**config.mk**
```make
export PLATFORM = asap7
export DESIGN_NAME = issue_sched
export DESIGN_NICKNAME = d
export VERILOG_FILES = /design/src/rtl/issue_sched.sv
export SDC_FILE = /design/constraint.sdc
export NUM_CORES = 1
export LEC_CHECK = 0
export ABC_AREA = 0
export BUFFER_PORTS_ARGS = -buffer_cell BUFx2_ASAP7_75t_R
export CORE_UTILIZATION = 49
export CORNER = TC
export DETAILED_ROUTE_END_ITERATION = 7
export HOLD_SLACK_MARGIN = 12.0
export PLACE_DENSITY = 0.81
export SYNTH_ARGS = -nofsm -noshare
export SYNTH_HDL_FRONTEND = slang
export SYNTH_SLANG_ARGS = --single-unit
```
**constraint.sdc**
```tcl
# times in ps, capacitances in fF
create_clock -name clk_i -period 1000 [get_ports clk_i]
set_input_delay 200 -clock clk_i [delete_from_list [all_inputs] [get_ports clk_i]]
set_output_delay 200 -clock clk_i [all_outputs]
set_load 0.5 [all_outputs]
```
**src/rtl/issue_sched.sv**
```systemverilog
// In-order dual-issue scheduler: scoreboard hazard checks, pair rules and
// CSR/invalid serialization FSM between decode lanes and two execute pipes.
package issue_sched_pkg;
  typedef enum logic [1:0] {RUN = 2'd0, DRAIN = 2'd1, SERIAL = 2'd2, WAIT = 2'd3} state_e;

  typedef struct packed {
    logic [31:0] instr;
    logic [31:0] pc;
    logic [7:0]  cls;
  } slot_t;

  localparam int C_LSU = 1;
  localparam int C_BR  = 2;
  localparam int C_MUL = 3;
  localparam int C_DIV = 4;
  localparam int C_CSR = 5;
  localparam int C_RDV = 6;
  localparam int C_INV = 7;
endpackage

// Per-lane register decode and scoreboard lookup.
module issue_sched_lane (
  input  logic [14:0] regs,
  input  logic        rd_valid,
  input  logic        muldiv,
  input  logic [31:0] pend,
  output logic [4:0]  rs1,
  output logic [4:0]  rs2,
  output logic [4:0]  rd,
  output logic        rd_wr,
  output logic        hazard,
  output logic        sb_set
);
  // regs packs {rs2, rs1, rd}
  assign rd     = regs[4:0];
  assign rs1    = regs[9:5];
  assign rs2    = regs[14:10];
  assign rd_wr  = rd_valid & (rd != 5'd0);
  assign hazard = pend[rs1] | pend[rs2] | (rd_valid & pend[rd]);
  assign sb_set = muldiv & rd_wr;
endmodule

module issue_sched
  import issue_sched_pkg::*;
(
  input  logic        clk_i,
  input  logic        rst_ni,
  input  logic        slot0_valid_i,
  input  logic [31:0] slot0_instr_i,
  input  logic [31:0] slot0_pc_i,
  input  logic [7:0]  slot0_class_i,
  output logic        slot0_accept_o,
  input  logic        slot1_valid_i,
  input  logic [31:0] slot1_instr_i,
  input  logic [31:0] slot1_pc_i,
  input  logic [7:0]  slot1_class_i,
  output logic        slot1_accept_o,
  output logic        issue0_valid_o,
  output logic [31:0] issue0_instr_o,
  output logic [31:0] issue0_pc_o,
  output logic [7:0]  issue0_class_o,
  input  logic        issue0_accept_i,
  output logic        issue1_valid_o,
  output logic [31:0] issue1_instr_o,
  output logic [31:0] issue1_pc_o,
  output logic [7:0]  issue1_class_o,
  input  logic        issue1_accept_i,
  input  logic        wb_valid_i,
  input  logic [4:0]  wb_rd_i,
  input  logic        branch_request_i,
  input  logic        pipe_idle_i,
  output logic [31:0] dual_cnt_o,
  output logic [1:0]  state_o
);
  localparam int NUM_LANES = 2;

  slot_t [NUM_LANES-1:0]      slot;
  logic  [NUM_LANES-1:0]      s_valid, i_valid, i_accept, accept;
  logic  [NUM_LANES-1:0][14:0] lane_regs;
  logic  [NUM_LANES-1:0]      lane_rdv, lane_md, rd_wr, hazard, sb_set;
  logic  [NUM_LANES-1:0][4:0] rs1, rs2, rd;

  state_e      state_q;
  logic [31:0] sb_q, sb_set_vec, sb_clr_vec, dual_cnt_q;
  logic        serial0, pair_blk, sb_empty;

  assign slot[0]  = '{instr: slot0_instr_i, pc: slot0_pc_i, cls: slot0_class_i};
  assign slot[1]  = '{instr: slot1_instr_i, pc: slot1_pc_i, cls: slot1_class_i};
  assign s_valid  = {slot1_valid_i, slot0_valid_i};
  assign i_accept = {issue1_accept_i, issue0_accept_i};

  always_comb begin
    lane_regs = '0;
    lane_rdv  = '0;
    lane_md   = '0;
    for (int n = 0; n < NUM_LANES; n++) begin
      lane_regs[n] = {slot[n].instr[24:15], slot[n].instr[11:7]};
      lane_rdv[n]  = slot[n].cls[C_RDV];
      lane_md[n]   = slot[n].cls[C_MUL] | slot[n].cls[C_DIV];
    end
  end

  issue_sched_lane u_lane [NUM_LANES-1:0] (
    .regs     (lane_regs),
    .rd_valid (lane_rdv),
    .muldiv   (lane_md),
    .pend     (sb_q),
    .rs1      (rs1),
    .rs2      (rs2),
    .rd       (rd),
    .rd_wr    (rd_wr),
    .hazard   (hazard),
    .sb_set   (sb_set)
  );

  assign serial0  = slot[0].cls[C_CSR] | slot[0].cls[C_INV];
  assign pair_blk = (slot[0].cls[C_LSU] & slot[1].cls[C_LSU])
                  | (lane_md[0] & lane_md[1])
                  | serial0 | slot[1].cls[C_CSR] | slot[1].cls[C_INV]
                  | slot[0].cls[C_BR]
                  | (rd_wr[0] & ((rd[0] == rs1[1]) | (rd[0] == rs2[1]) | (rd[0] == rd[1])));

  // Lane 1 needs lane 0 actually taken, so order holds even if pipe 0 stalls.
  always_comb begin
    i_valid = '0;
    if (rst_ni && !branch_request_i) begin
      unique case (state_q)
        RUN: begin
          i_valid[0] = s_valid[0] & ~serial0 & ~hazard[0];
          i_valid[1] = i_valid[0] & i_accept[0] & s_valid[1] & ~pair_blk & ~hazard[1];
        end
        SERIAL:  i_valid[0] = s_valid[0] & ~hazard[0];
        default: ;
      endcase
    end
  end

  assign accept = i_valid & i_accept;

  always_comb begin
    sb_set_vec = '0;
    sb_clr_vec = '0;
    for (int n = 0; n < NUM_LANES; n++)
      if (accept[n] && sb_set[n]) sb_set_vec[rd[n]] = 1'b1;
    if (wb_valid_i) sb_clr_vec[wb_rd_i] = 1'b1;
  end

  assign sb_empty = ~|sb_q;

  always_ff @(posedge clk_i or negedge rst_ni) begin
    if (!rst_ni) begin
      state_q    <= RUN;
      sb_q       <= '0;
      dual_cnt_q <= '0;
    end else begin
      // set applied after clear so a same-cycle collision stays pending
      sb_q <= (sb_q & ~sb_clr_vec) | sb_set_vec;
      if (&accept) dual_cnt_q <= dual_cnt_q + 32'd1;
      if (branch_request_i) begin
        state_q <= RUN;
      end else begin
        unique case (state_q)
          RUN:    if (s_valid[0] && serial0)     state_q <= DRAIN;
          DRAIN:  if (pipe_idle_i && sb_empty)   state_q <= SERIAL;
          SERIAL: if (accept[0])                 state_q <= WAIT;
          WAIT:   if (pipe_idle_i)               state_q <= RUN;
          default:                               state_q <= RUN;
        endcase
      end
    end
  end

  assign issue0_valid_o = i_valid[0];
  assign issue1_valid_o = i_valid[1];
  assign slot0_accept_o = accept[0];
  assign slot1_accept_o = accept[1];
  assign issue0_instr_o = slot[0].instr;
  assign issue0_pc_o    = slot[0].pc;
  assign issue0_class_o = slot[0].cls;
  assign issue1_instr_o = slot[1].instr;
  assign issue1_pc_o    = slot[1].pc;
  assign issue1_class_o = slot[1].cls;
  assign dual_cnt_o     = dual_cnt_q;
  assign state_o        = state_q;
endmodule

```
Word level (Yosys, flattened, before mapping)

Index checks and enable logic that the tools add are counted.

Register bits: 66
Bits of input ports: 158
Output and inout port bits: 182
Logic and storage cells: 110

Add/sub/neg operators: 1
Magnitude comparators: 10
Equality and inequality tests: 10
Muxes and demuxes: 30
Bitwise gates (word level): 40
Reductions and logical operators: 16

Operators with widths:

| cell                                                                          | number |
|---|---|
| 32-bit 2-to-1 mux                                                             | 3 |
| 32-bit OR                                                                     | 2 |
| 5-bit by 6-bit less-than comparator with 1-bit output (second input constant) | 7 |
| 32-bit by 1-bit adder with 32-bit output (second input constant)              | 1 |
| 32-bit AND                                                                    | 1 |
| 32-bit NOT                                                                    | 1 |
| 32-bit OR reduction                                                           | 1 |
| 1-bit binary-select mux with 5-bit select                                     | 6 |
| 1-bit AND                                                                     | 16 |
| 1-bit demux with 5-bit select                                                 | 3 |
| 5-bit == test                                                                 | 3 |
| 5-bit by 1-bit >= comparator with 1-bit output (second input constant)        | 3 |
| 1-bit OR                                                                      | 15 |
| 2-bit 2-to-1 mux                                                              | 6 |
| 3-bit != test (second input constant)                                         | 4 |
| 1-bit 2-to-1 mux                                                              | 10 |
| 5-bit nonzero test                                                            | 2 |
| 1-bit logical AND                                                             | 8 |
| 2-bit case mux with 4 select lines                                            | 1 |
| 2-bit == test (second input constant)                                         | 2 |
| 1-bit NOT                                                                     | 4 |
| 4-bit AND reduction                                                           | 1 |
| 2-bit AND                                                                     | 1 |
| 2-bit by 1-bit == test with 1-bit output (second input constant)              | 1 |
| other kinds (4)                                                               | 5 |

Depth between registers and ports, before layout

Gate-level depths: netlist (run 1).

Depth in word-level cells: 19
Gate-level depth with buffers: 13
Mapped depth without buffers: 9

By module

A second synthesis (run 1) with hierarchy kept.

Cell total of the unflattened synthesis: 986
Area, all modules: 107.207 um^2

Modules (own cells, without submodules):

| module           | instances | cells an instance | area each (um^2) | seq. area each (um^2) |
|---|---|---|---|---|
| issue_sched      | 1         | 582               | 69.911           | 25.019 |
| issue_sched_lane | 2         | 202               | 18.648           | 0.000 |

Least setup slack after synthesis (run 1)

OpenSTA, ideal clock, no wires.

Path type: input port to output port
From: in slot0_instr_i[15]
To: out slot1_accept_o
Arrival time: 494.9 ps
Data required time: 800.0 ps
Path slack: 305.1 ps
Cell stages on the path: 11
Path buffers: 3
Path through: BUFx2 > BUFx2 > NAND2x1 > OA211x2 > AO21x1 > OA21x2 > AOI211x1 > OA21x2 > AND2x2 > BUFx2 > AND4x1

Longest elaborated chain between the ends: 13

Ends and longest elaborated chain:

| element                                   | line | RTL |
|---|---|---|
| start, declared                           | 49   | `input logic [31:0] slot0_instr_i,` |
| 1-bit binary-select mux with 5-bit select | 39   | `assign hazard = pend[rs1] \| pend[rs2] \| (rd_valid & pend[rd]);` |
| 1-bit 2-to-1 mux (not written as such)    | 39   |  |
| 1-bit OR (2 in series)                    | 39   |  |
| 1-bit NOT                                 | 129  | `i_valid[0] = s_valid[0] & ~serial0 & ~hazard[0];` |
| 1-bit AND                                 | 129  |  |
| 1-bit AND (4 in series)                   | 130  | `i_valid[1] = i_valid[0] & i_accept[0] & s_valid[1] & ~pair_blk & ~hazard[1];` |
| 1-bit 2-to-1 mux                          | 127  | `unique case (state_q)` |
| 2-bit 2-to-1 mux                          | 126  | `if (rst_ni && !branch_request_i) begin` |
| 2-bit AND                                 | 138  | `assign accept = i_valid & i_accept;` |
| end, declared                             | 57   | `output logic slot1_accept_o,` |

No other way between the ends. The select of a mux whose other input is x is not followed.

Final worst setup path (run 1)

From: in slot0_instr_i[8]
To: out slot1_accept_o

Longest elaborated chain between the ends: 13
Elaborated cells between the ends (all ways): 23
Those cells by class: 3 x eq/ne; 4 x mux; 15 x bitwise; 1 x reduce/logical

Ends and longest elaborated chain:

| element                                   | line |
|---|---|
| 1-bit binary-select mux with 5-bit select | 39 |
| 1-bit 2-to-1 mux (not written as such)    | 39 |
| 1-bit AND                                 | 39 |
| 1-bit OR                                  | 39 |
| 1-bit NOT                                 | 129 |
| 1-bit AND                                 | 129 |
| 1-bit AND (2 in series)                   | 130 |
| 1-bit AND * (2 in series)                 | 130 |
| 1-bit 2-to-1 mux *                        | 127 |
| 2-bit 2-to-1 mux *                        | 126 |
| 2-bit AND *                               | 138 |

Mark *: on every way between the ends. The rest lies on a longest branch, timed or not. The select of a mux whose other input is x is not followed.

==> results of run 1 <==
## cell usage after synthesis
cell         count
NOR2x1          23
OA21x2          26
OA22x2           1
AND4x1          33
NOR3x1           3
OR3x1           49
AND5x1          13
INVx1           97
OR2x2            3
OAI21x1          7
AND3x1          42
DFFASRHQNx1     66
XNOR2x1         12
AOI211x1         2
AO21x1          80
AOI21x1         38
OR4x1           24
NAND2x1         92
AND2x2          25
XNOR2x2         28
AO33x2           4
BUFx2          201
AO32x1           5
OA211x2         76
TIEHIx1          1
OR5x1           10
BUFx6f           4
BUFx12f          2
BUFx3            6
## cells in the final DEF, fill, tap and decap left out, types with 38 or more instances in the layout
cell type and instances:
BUFx2 137, INVx1 97, NAND2x1 92, AO21x1 80, OA211x2 76, DFFASRHQNx1 66, TIEHIx1 66, OR3x1 49
AND3x1 42, AOI21x1 38
## sequential cells by signal (all words and copies together) (netlist names)
| name | count |
|---|---|
| state_o | 2 |
| dual_cnt_o | 32 |
| sb_q | 32 |
## cell families after synthesis
family,synth area share [%]
compound gates,23.8
xor+xnor,6.16
buf+inv,19.2
flops,23.4
other cells,0.0409
simple gates,27.5
## final cells by class
class                   instances  area (um^2)  share of cell area (%)
tie cells                      66         2.89                    2.66
multi-input cells             596         61.5                    56.6
inverters                      97         4.24                    3.91
flip-flops and latches         66         25.0                    23.0
clock inverters                 5        0.437                   0.403
clock buffers                  11         1.30                    1.20
well taps                     108         3.15                    2.90
repair buffers                138         10.1                    9.28
## metrics by stage
step | std cells | setup slack (ps) | util, % | cell area, um^2 | hold slack (ps)
floorplan | 1038 | 305 | - | 110 | 60.8
finish | 1087 | 209 | 50.5 | 109 | 64.8
global placement | 1071 | 226 | 49.7 | 107 | 64.8
global route | 1087 | 199 | 50.5 | 109 | 65.5
CTS | 1087 | 219 | 50.5 | 109 | 64.1
detailed placement | 1071 | 219 | 49.7 | 107 | 64.8
## final timing paths
check                                 start        endpoint  slack [ps]  cells after the start
setup / recovery           slot0_instr_i[8]  slot1_accept_o         209                     10
setup reg to reg                   sb_q[14]  dual_cnt_o[24]         485                      9
min in group asynchronous            rst_ni  dual_cnt_o[12]         176                      2
max in group asynchronous            rst_ni        sb_q[29]         754                      2
hold reg to reg              dual_cnt_o[10]  dual_cnt_o[10]          65                      1
hold / removal               dual_cnt_o[10]  dual_cnt_o[10]          65                      1
## per-layer routing
layer	GRT usage [%]	part of all wire, %
M7	0	0
M3	23.4	47
M6	1.67	1.1
M5	3.70	5.0
M4	3.74	16
M2	26.8	31
## power breakdown
part           switching (mW)  internal (mW)
sequential             0.0278         0.0698
combinational          0.0533         0.0537
clock                  0.0311         0.0261
total                   0.112          0.150
==> results.toml, run 1 <==
[final_layout]
nFillCells = 1133
insertedDiodeCount = 0
fin_nets = 1132
syn2layout_area_growth_pct = 1.42
drive_gt1_share_pct = 32.4

[grt]
grt_max_degree = 67
grt_pass1_vias = 7785
grt_pass1_wl_um = 4230
track_usage_pct = 12.0
grt_overflow = 0

[power]
power_density_nw_per_um2 = 2410
power.total_mw = 0.262
leakagePower_nw = 78.4
peakVddDrop_uv = 993

[routing]
ant_nets = 0
vias = 8933
m3_length_um = 1330
drcViolationCount = 0
wl_m2_um = 871
first_pass_iters = 4
vias_per_cell = 8.22
wl_m4_um = 467
drt_iter0_markers = 269
avgRoutedWirePerCell_um = 2.61
drt_wl_total_um = 2840

[logic_synthesis]
syn-mean-instance-area_um2 = 0.110
synthCells = 973
yosysTopAreaCell = "DFFASRHQNx1"
synth_area_leaders = "DFFASRHQNx1 (23%), BUFx2 (14%), OA211x2 (8.3%)"
synth_top_area_share_pct = 23.4
synth_warnings = 1
ys_types = 29
synth_area_um2 = 107
synth-seq-cells = 66
ys_seq_area_share_pct = 23.4

[die]
rows = 54
ioPinCount = 340
fp.coreArea_um2 = 215
die_h_um = 16.8
dieArea_um2 = 282
start_util_pct = 49.8
die_x_um = 16.8

[clock_network]
clockBufferDepth = 2
cts_max_level = 3
worstSkewPairLatency_ps = 65
cts_root_buffer = "BUFx4"
numCtsBuffers = 9
cts_resized = 0
post-cts-setup-buffers = 0
cts_tree = "built"
clk_pin_slew_ps = 24
ctsHoldBuffers = 0
clock_sinks = 66

[min_path]
hold_path.class = "reg2reg"

[critical_path]
arrival_ps = 591
critPathMaxFanout = 40
max_stage_delay_ps = 73
worstSetupPathType = "in2out"
required_ps = 800
crit_slowest_cell = "BUFx2"
critPathBufInv = 2
startpoint_type = "input pin"
cp_cell_sequence = "BUFx2 -> NAND2x1 -> OA211x2 -> OR3x1 -> AND3x1 -> OR3x1 -> OAI21x1 -> AND2x2 -> AND4x1 -> BUFx2"
critPathCaptureType = "primary output"
path_delay_family = "simple AND/OR/NAND/NOR gates"

[sta]
setup_viol = 0
finalCritPeriodShare_pct = 79.1
hold_viol = 0
worst_slew_pin_slew_ps = 233
final.setup.tns_ps = 0
slew_headroom_pct = 27.2
fin_skew_ps = 3.91
clock.fmax_mhz = 1270
rsz0062_at_grt = "no"
period_needed_ps = 791
maxSlewViolCount = 0

[run]
drv_cap = 0

[placement]
routabilityCongestion = 0.618
dp_hpwl_um = 2140
portBuffers = 137

[run_status]
status = "finished clean"
Note: power is estimated with default switching activity, not from simulation.
==> inputs of run 2 (changes only) <==
==> constraint.sdc (replaced) <==
# times in ps, capacitances in fF
create_clock -name clk_i -period 790 [get_ports clk_i]
set_input_delay 158 -clock clk_i [delete_from_list [all_inputs] [get_ports clk_i]]
set_output_delay 158 -clock clk_i [all_outputs]
set_load 0.5 [all_outputs]
==> run 2 against run 1 <==
  * Global-route usage down 0.096 points
  * Via count increased by 2.1%
  * First-iteration DRC count up 2.6%
  * Flip-flop and latch count unchanged
  * Die area did not move
  * Register-to-register slack lost 210 ps
  * Routed wire length increased by 0.60%
  * Clock skew up 0.72 ps
  * Clock power up 27%
  * Cell count hardly changed
  * Critical path depth down 1
  * Non-clock buffer count is 1 higher
  * Largest power group unchanged
==> results.toml, run 2 (synthesis results as in run 1) <==
[final_layout]
fin_cells = 1088
drive_gt1_share_pct = 32.4
nFillCells = 1157
insertedDiodeCount = 0
fin_nets = 1133
layout_common_cells = "BUFx2 (137), INVx1 (97), NAND2x1 (92), AO21x1 (80), OA211x2 (76)"
syn2layout_area_growth_pct = 1.50
mostFrequentLayoutCell = "BUFx2"
finish.utilization_pct = 50.6

[critical_path]
r2r_cells = 9
critPathMaxFanout = 34
arrival_ps = 492
worstSetupPathType = "in2out"
startpoint_type = "input pin"
critPathCaptureType = "primary output"
required_ps = 632

[placement]
routabilityCongestion = 0.605
dp_hpwl_um = 2130
place_inst = 1072
portBuffers = 137

[routing]
avgRoutedWirePerCell_um = 2.63
drt_iter0_markers = 276
drt_wl_total_um = 2860
first_pass_iters = 4
drcViolationCount = 0
vias_per_cell = 8.39
ant_nets = 0
vias = 9124

[sta]
fin_skew_ps = 4.63
hold_viol = 0
whs_ps = 65.4
finalCritPeriodShare_pct = 82.3
period_needed_ps = 650
final.setup.tns_ps = 0
clock.fmax_mhz = 1540
setup_viol = 0
worst_slew_pin_slew_ps = 200
slew_headroom_pct = 37.6
rsz0062_at_grt = "no"
maxSlewViolCount = 0

[grt]
grt_pass1_wl_um = 4210
track_usage_pct = 11.9
grt_pass1_vias = 7706
grt_max_degree = 64
grt_overflow = 0

[power]
peakVddDrop_uv = 1340
leakagePower_nw = 78.6
power_density_nw_per_um2 = 3060

[run_status]
status = "finished clean"

[clock_network]
post-cts-setup-buffers = 0
ctsHoldBuffers = 0
cts_max_level = 3
cts_root_buffer = "BUFx4"
clk_pin_slew_ps = 23
cts_resized = 0
worstSkewPairLatency_ps = 66
numCtsBuffers = 9
clockBufferDepth = 2
clock_sinks = 66
cts_tree = "built"

[run]
drv_cap = 0

[die]
start_util_pct = 49.8
die_x_um = 16.8
dieArea_um2 = 282
rows = 54
die_h_um = 16.8
ioPinCount = 340
fp.coreArea_um2 = 215

[min_path]
hold_path.class = "reg2reg"
hold_depth = 1
[run 2: worst max-delay path, cell delays in order]
cell	delay [ps]
BUFx2	58
INVx1	57
NAND2x1	15
AO33x2	43
OR5x1	46
OA21x2	31
NOR3x1	17
AND4x1	34
BUFx2	20
[run 2: area by class of cell]
| cell class | instances | area [um^2] | share of cell area (%) |
|---|---|---|---|
| Timing Repair Buffer | 139 | 10.2 | 9.35 |
| Tap cell | 108 | 3.15 | 2.90 |
| Tie cell | 66 | 2.89 | 2.66 |
| Clock inverter | 5 | 0.437 | 0.403 |
| Inverter | 97 | 4.24 | 3.90 |
| Clock buffer | 11 | 1.30 | 1.19 |
| Sequential cell | 66 | 25.0 | 23.0 |
| Multi-Input combinational cell | 596 | 61.5 | 56.6 |
[run 2: final timing paths]
kind / startpoint / endpoint / slack, ps
max: slot1_instr_i[7] / slot1_accept_o / 140
min: dual_cnt_o[16] / dual_cnt_o[16] / 65
max reg2reg: sb_q[4] / dual_cnt_o[24] / 271
min reg2reg: dual_cnt_o[16] / dual_cnt_o[16] / 65
max in group asynchronous: rst_ni / sb_q[10] / 585
min in group asynchronous: rst_ni / dual_cnt_o[14] / 82
[run 2: through the flow]
step           power [mW]  setup WS (ps)  area [um^2]
6_report            0.332            140          109
2_1_floorplan       0.241            179          110
3_5_place_dp        0.258            145          107
3_3_place_gp        0.257            150          107
4_1_cts             0.329            146          109
5_1_grt             0.341            130          109
[run 2: power by group]
group          switching, mW  internal [mW]  total (mW)
Combinational         0.0678         0.0683       0.136
Sequential            0.0355         0.0884       0.124
Clock                 0.0394         0.0330      0.0724
Total                  0.143          0.190       0.332
[run 2: routing by layer]
metal	wire length [um]	up-vias	GRT usage [%]
M2	884	4758	26.4
M3	1380	925	23.6
M5	122	76	3.20
M6	27	0	1.49
M4	448	215	3.98
M7	0	-	0
M1	-	3150	-
==> inputs of run 3 (changes only) <==
==> constraint.sdc (replaced) <==
# times in ps, capacitances in fF
create_clock -name clk_i -period 630 [get_ports clk_i]
set_input_delay 126 -clock clk_i [delete_from_list [all_inputs] [get_ports clk_i]]
set_output_delay 126 -clock clk_i [all_outputs]
set_load 0.5 [all_outputs]
==> run 3 against run 2 <==
  * Clock skew increased by 0.31 ps
  * Critical path depth is 1 higher
  * Sequential share of layout area fell by 0.13 points
  * Worst hold slack improved by 3.0 ps
  * Non-clock buffer count grew 5
  * Critical path type unchanged
  * Largest cell class unchanged
  * Largest power group unchanged
==> results.toml, run 3 (synthesis results as in run 1) <==
[run_status]
status = "finished clean"

[routing]
vias = 9032
ant_nets = 0
vias_per_cell = 8.26
first_pass_iters = 4
drt_iter0_markers = 294
avgRoutedWirePerCell_um = 2.62
drcViolationCount = 0
drt_wl_total_um = 2870

[sta]
finalCritPeriodShare_pct = 91.7
whs_ps = 68.3
layout_setup_ws_ps = 52.4
slew_headroom_pct = 29.9
clock.fmax_mhz = 1730
worst_slew_pin_slew_ps = 224
final.setup.tns_ps = 0
setup_viol = 0
fin_skew_ps = 4.95
rsz0062_at_grt = "no"
hold_viol = 0
period_needed_ps = 578
maxSlewViolCount = 0

[grt]
grt_pass1_wl_um = 4240
grt_pass1_vias = 7719
grt_max_degree = 67
track_usage_pct = 11.9
grt_overflow = 0

[clock_network]
post-cts-setup-buffers = 0
clk_pin_slew_ps = 21
ctsHoldBuffers = 0
worstSkewPairLatency_ps = 65
clockBufferDepth = 2
clock_sinks = 66
cts_tree = "built"
cts_resized = 0
cts_max_level = 3
numCtsBuffers = 9
cts_root_buffer = "BUFx4"

[placement]
routabilityCongestion = 0.616
portBuffers = 137
dpl_cell_area_um2 = 107
place_ws_ps = 31.3
dp_hpwl_um = 2150

[min_path]
hold_path.class = "reg2reg"

[die]
ioPinCount = 340
die_h_um = 16.8
fp.coreArea_um2 = 215
dieArea_um2 = 282
rows = 54
start_util_pct = 49.8
die_x_um = 16.8

[critical_path]
r2r_slack_ps = 111
required_ps = 504
arrival_ps = 452
critPathCaptureType = "primary output"
max_stage_delay_ps = 54
critPathMaxFanout = 15
cp_cell_sequence = "BUFx2 -> INVx1 -> OA211x2 -> OR3x1 -> AND3x1 -> OR3x1 -> OAI21x1 -> AND2x2 -> AND4x1 -> BUFx2"
worstSetupPathType = "in2out"
startpoint_type = "input pin"
crit_slowest_cell = "OA211x2"

[power]
leakagePower_nw = 79.4
p_seq_share_pct = 36.9
power_frac_comb_pct = 40.8
switching_share_pct = 41.7
power_density_nw_per_um2 = 3840
p_sw_mw = 0.175
p_int_mw = 0.245
power_frac_clock_pct = 22.3
peakVddDrop_uv = 1480

[final_layout]
mostFrequentLayoutCell = "BUFx2"
nFillCells = 1148
syn2layout_area_growth_pct = 2.08
layout_common_cells = "BUFx2 (138), INVx1 (97), NAND2x1 (92), AO21x1 (80), OA211x2 (76)"
insertedDiodeCount = 0
fin_area_um2 = 109
finish.utilization_pct = 50.8
fin_nets = 1138
drive_gt1_share_pct = 32.8

[run]
drv_cap = 0
==> run 3: critical path: cells and delay by family <==
kind / cells / cell delay [ps]
and+or+nand+nor: 5 / 143
buffers and inverters: 3 / 103
AOI/OAI and AO/OA: 2 / 74
==> run 3: path summary, 6_finish.rpt <==
check                                 start        endpoint  cells after the start
setup / recovery           slot0_instr_i[7]  slot1_accept_o                     10
max in group asynchronous            rst_ni        sb_q[10]                      2
min in group asynchronous            rst_ni  dual_cnt_o[31]                      2
hold / removal               dual_cnt_o[10]  dual_cnt_o[10]                      1
setup reg to reg                   sb_q[14]  dual_cnt_o[24]                      9
hold reg to reg              dual_cnt_o[10]  dual_cnt_o[10]                      1
==> run 3: routing by layer <==
layer  vias to the layer above  routed length, um  global-route usage, %
M7                           -                  0                      0
M4                         213                456                   3.91
M5                          70                120                   3.05
M2                        4699                903                   26.9
M1                        3160                  -                      -
M3                         888               1360                   23.5
M6                           2                 27                   1.49
==> run 3: cell type report <==
type	instances	area (um^2)	share of cell area [%]
clock buffer	13	1.57	1.44
clock inverter	3	0.233	0.213
inverter	97	4.24	3.88
multi-input combinational	596	61.5	56.2
sequential	66	25.0	22.9
tap	108	3.15	2.88
tie	66	2.89	2.64
timing repair buffer	144	10.7	9.81
==> run 3: per-stage QoR <==
| step | instances | power (mW) |
|---|---|---|
| 2_1_floorplan | 1038 | 0.302 |
| 3_3_place_gp | 1077 | 0.323 |
| 3_5_place_dp | 1077 | 0.324 |
| 4_1_cts | 1093 | 0.415 |
| 5_1_grt | 1093 | 0.430 |
| 6_report | 1093 | 0.420 |
==> run 3: power groups by stage <==
| stage | Combinational [mW] | Sequential (mW) | Clock, mW |
|---|---|---|---|
| global route | 0.177 | 0.155 | 0.0979 |
| detailed placement | 0.168 | 0.156 | 0 |
| finish | 0.171 | 0.155 | 0.0937 |
| global placement | 0.167 | 0.156 | 0 |
| floorplan | 0.179 | 0.123 | 0 |
| CTS | 0.168 | 0.153 | 0.0937 |
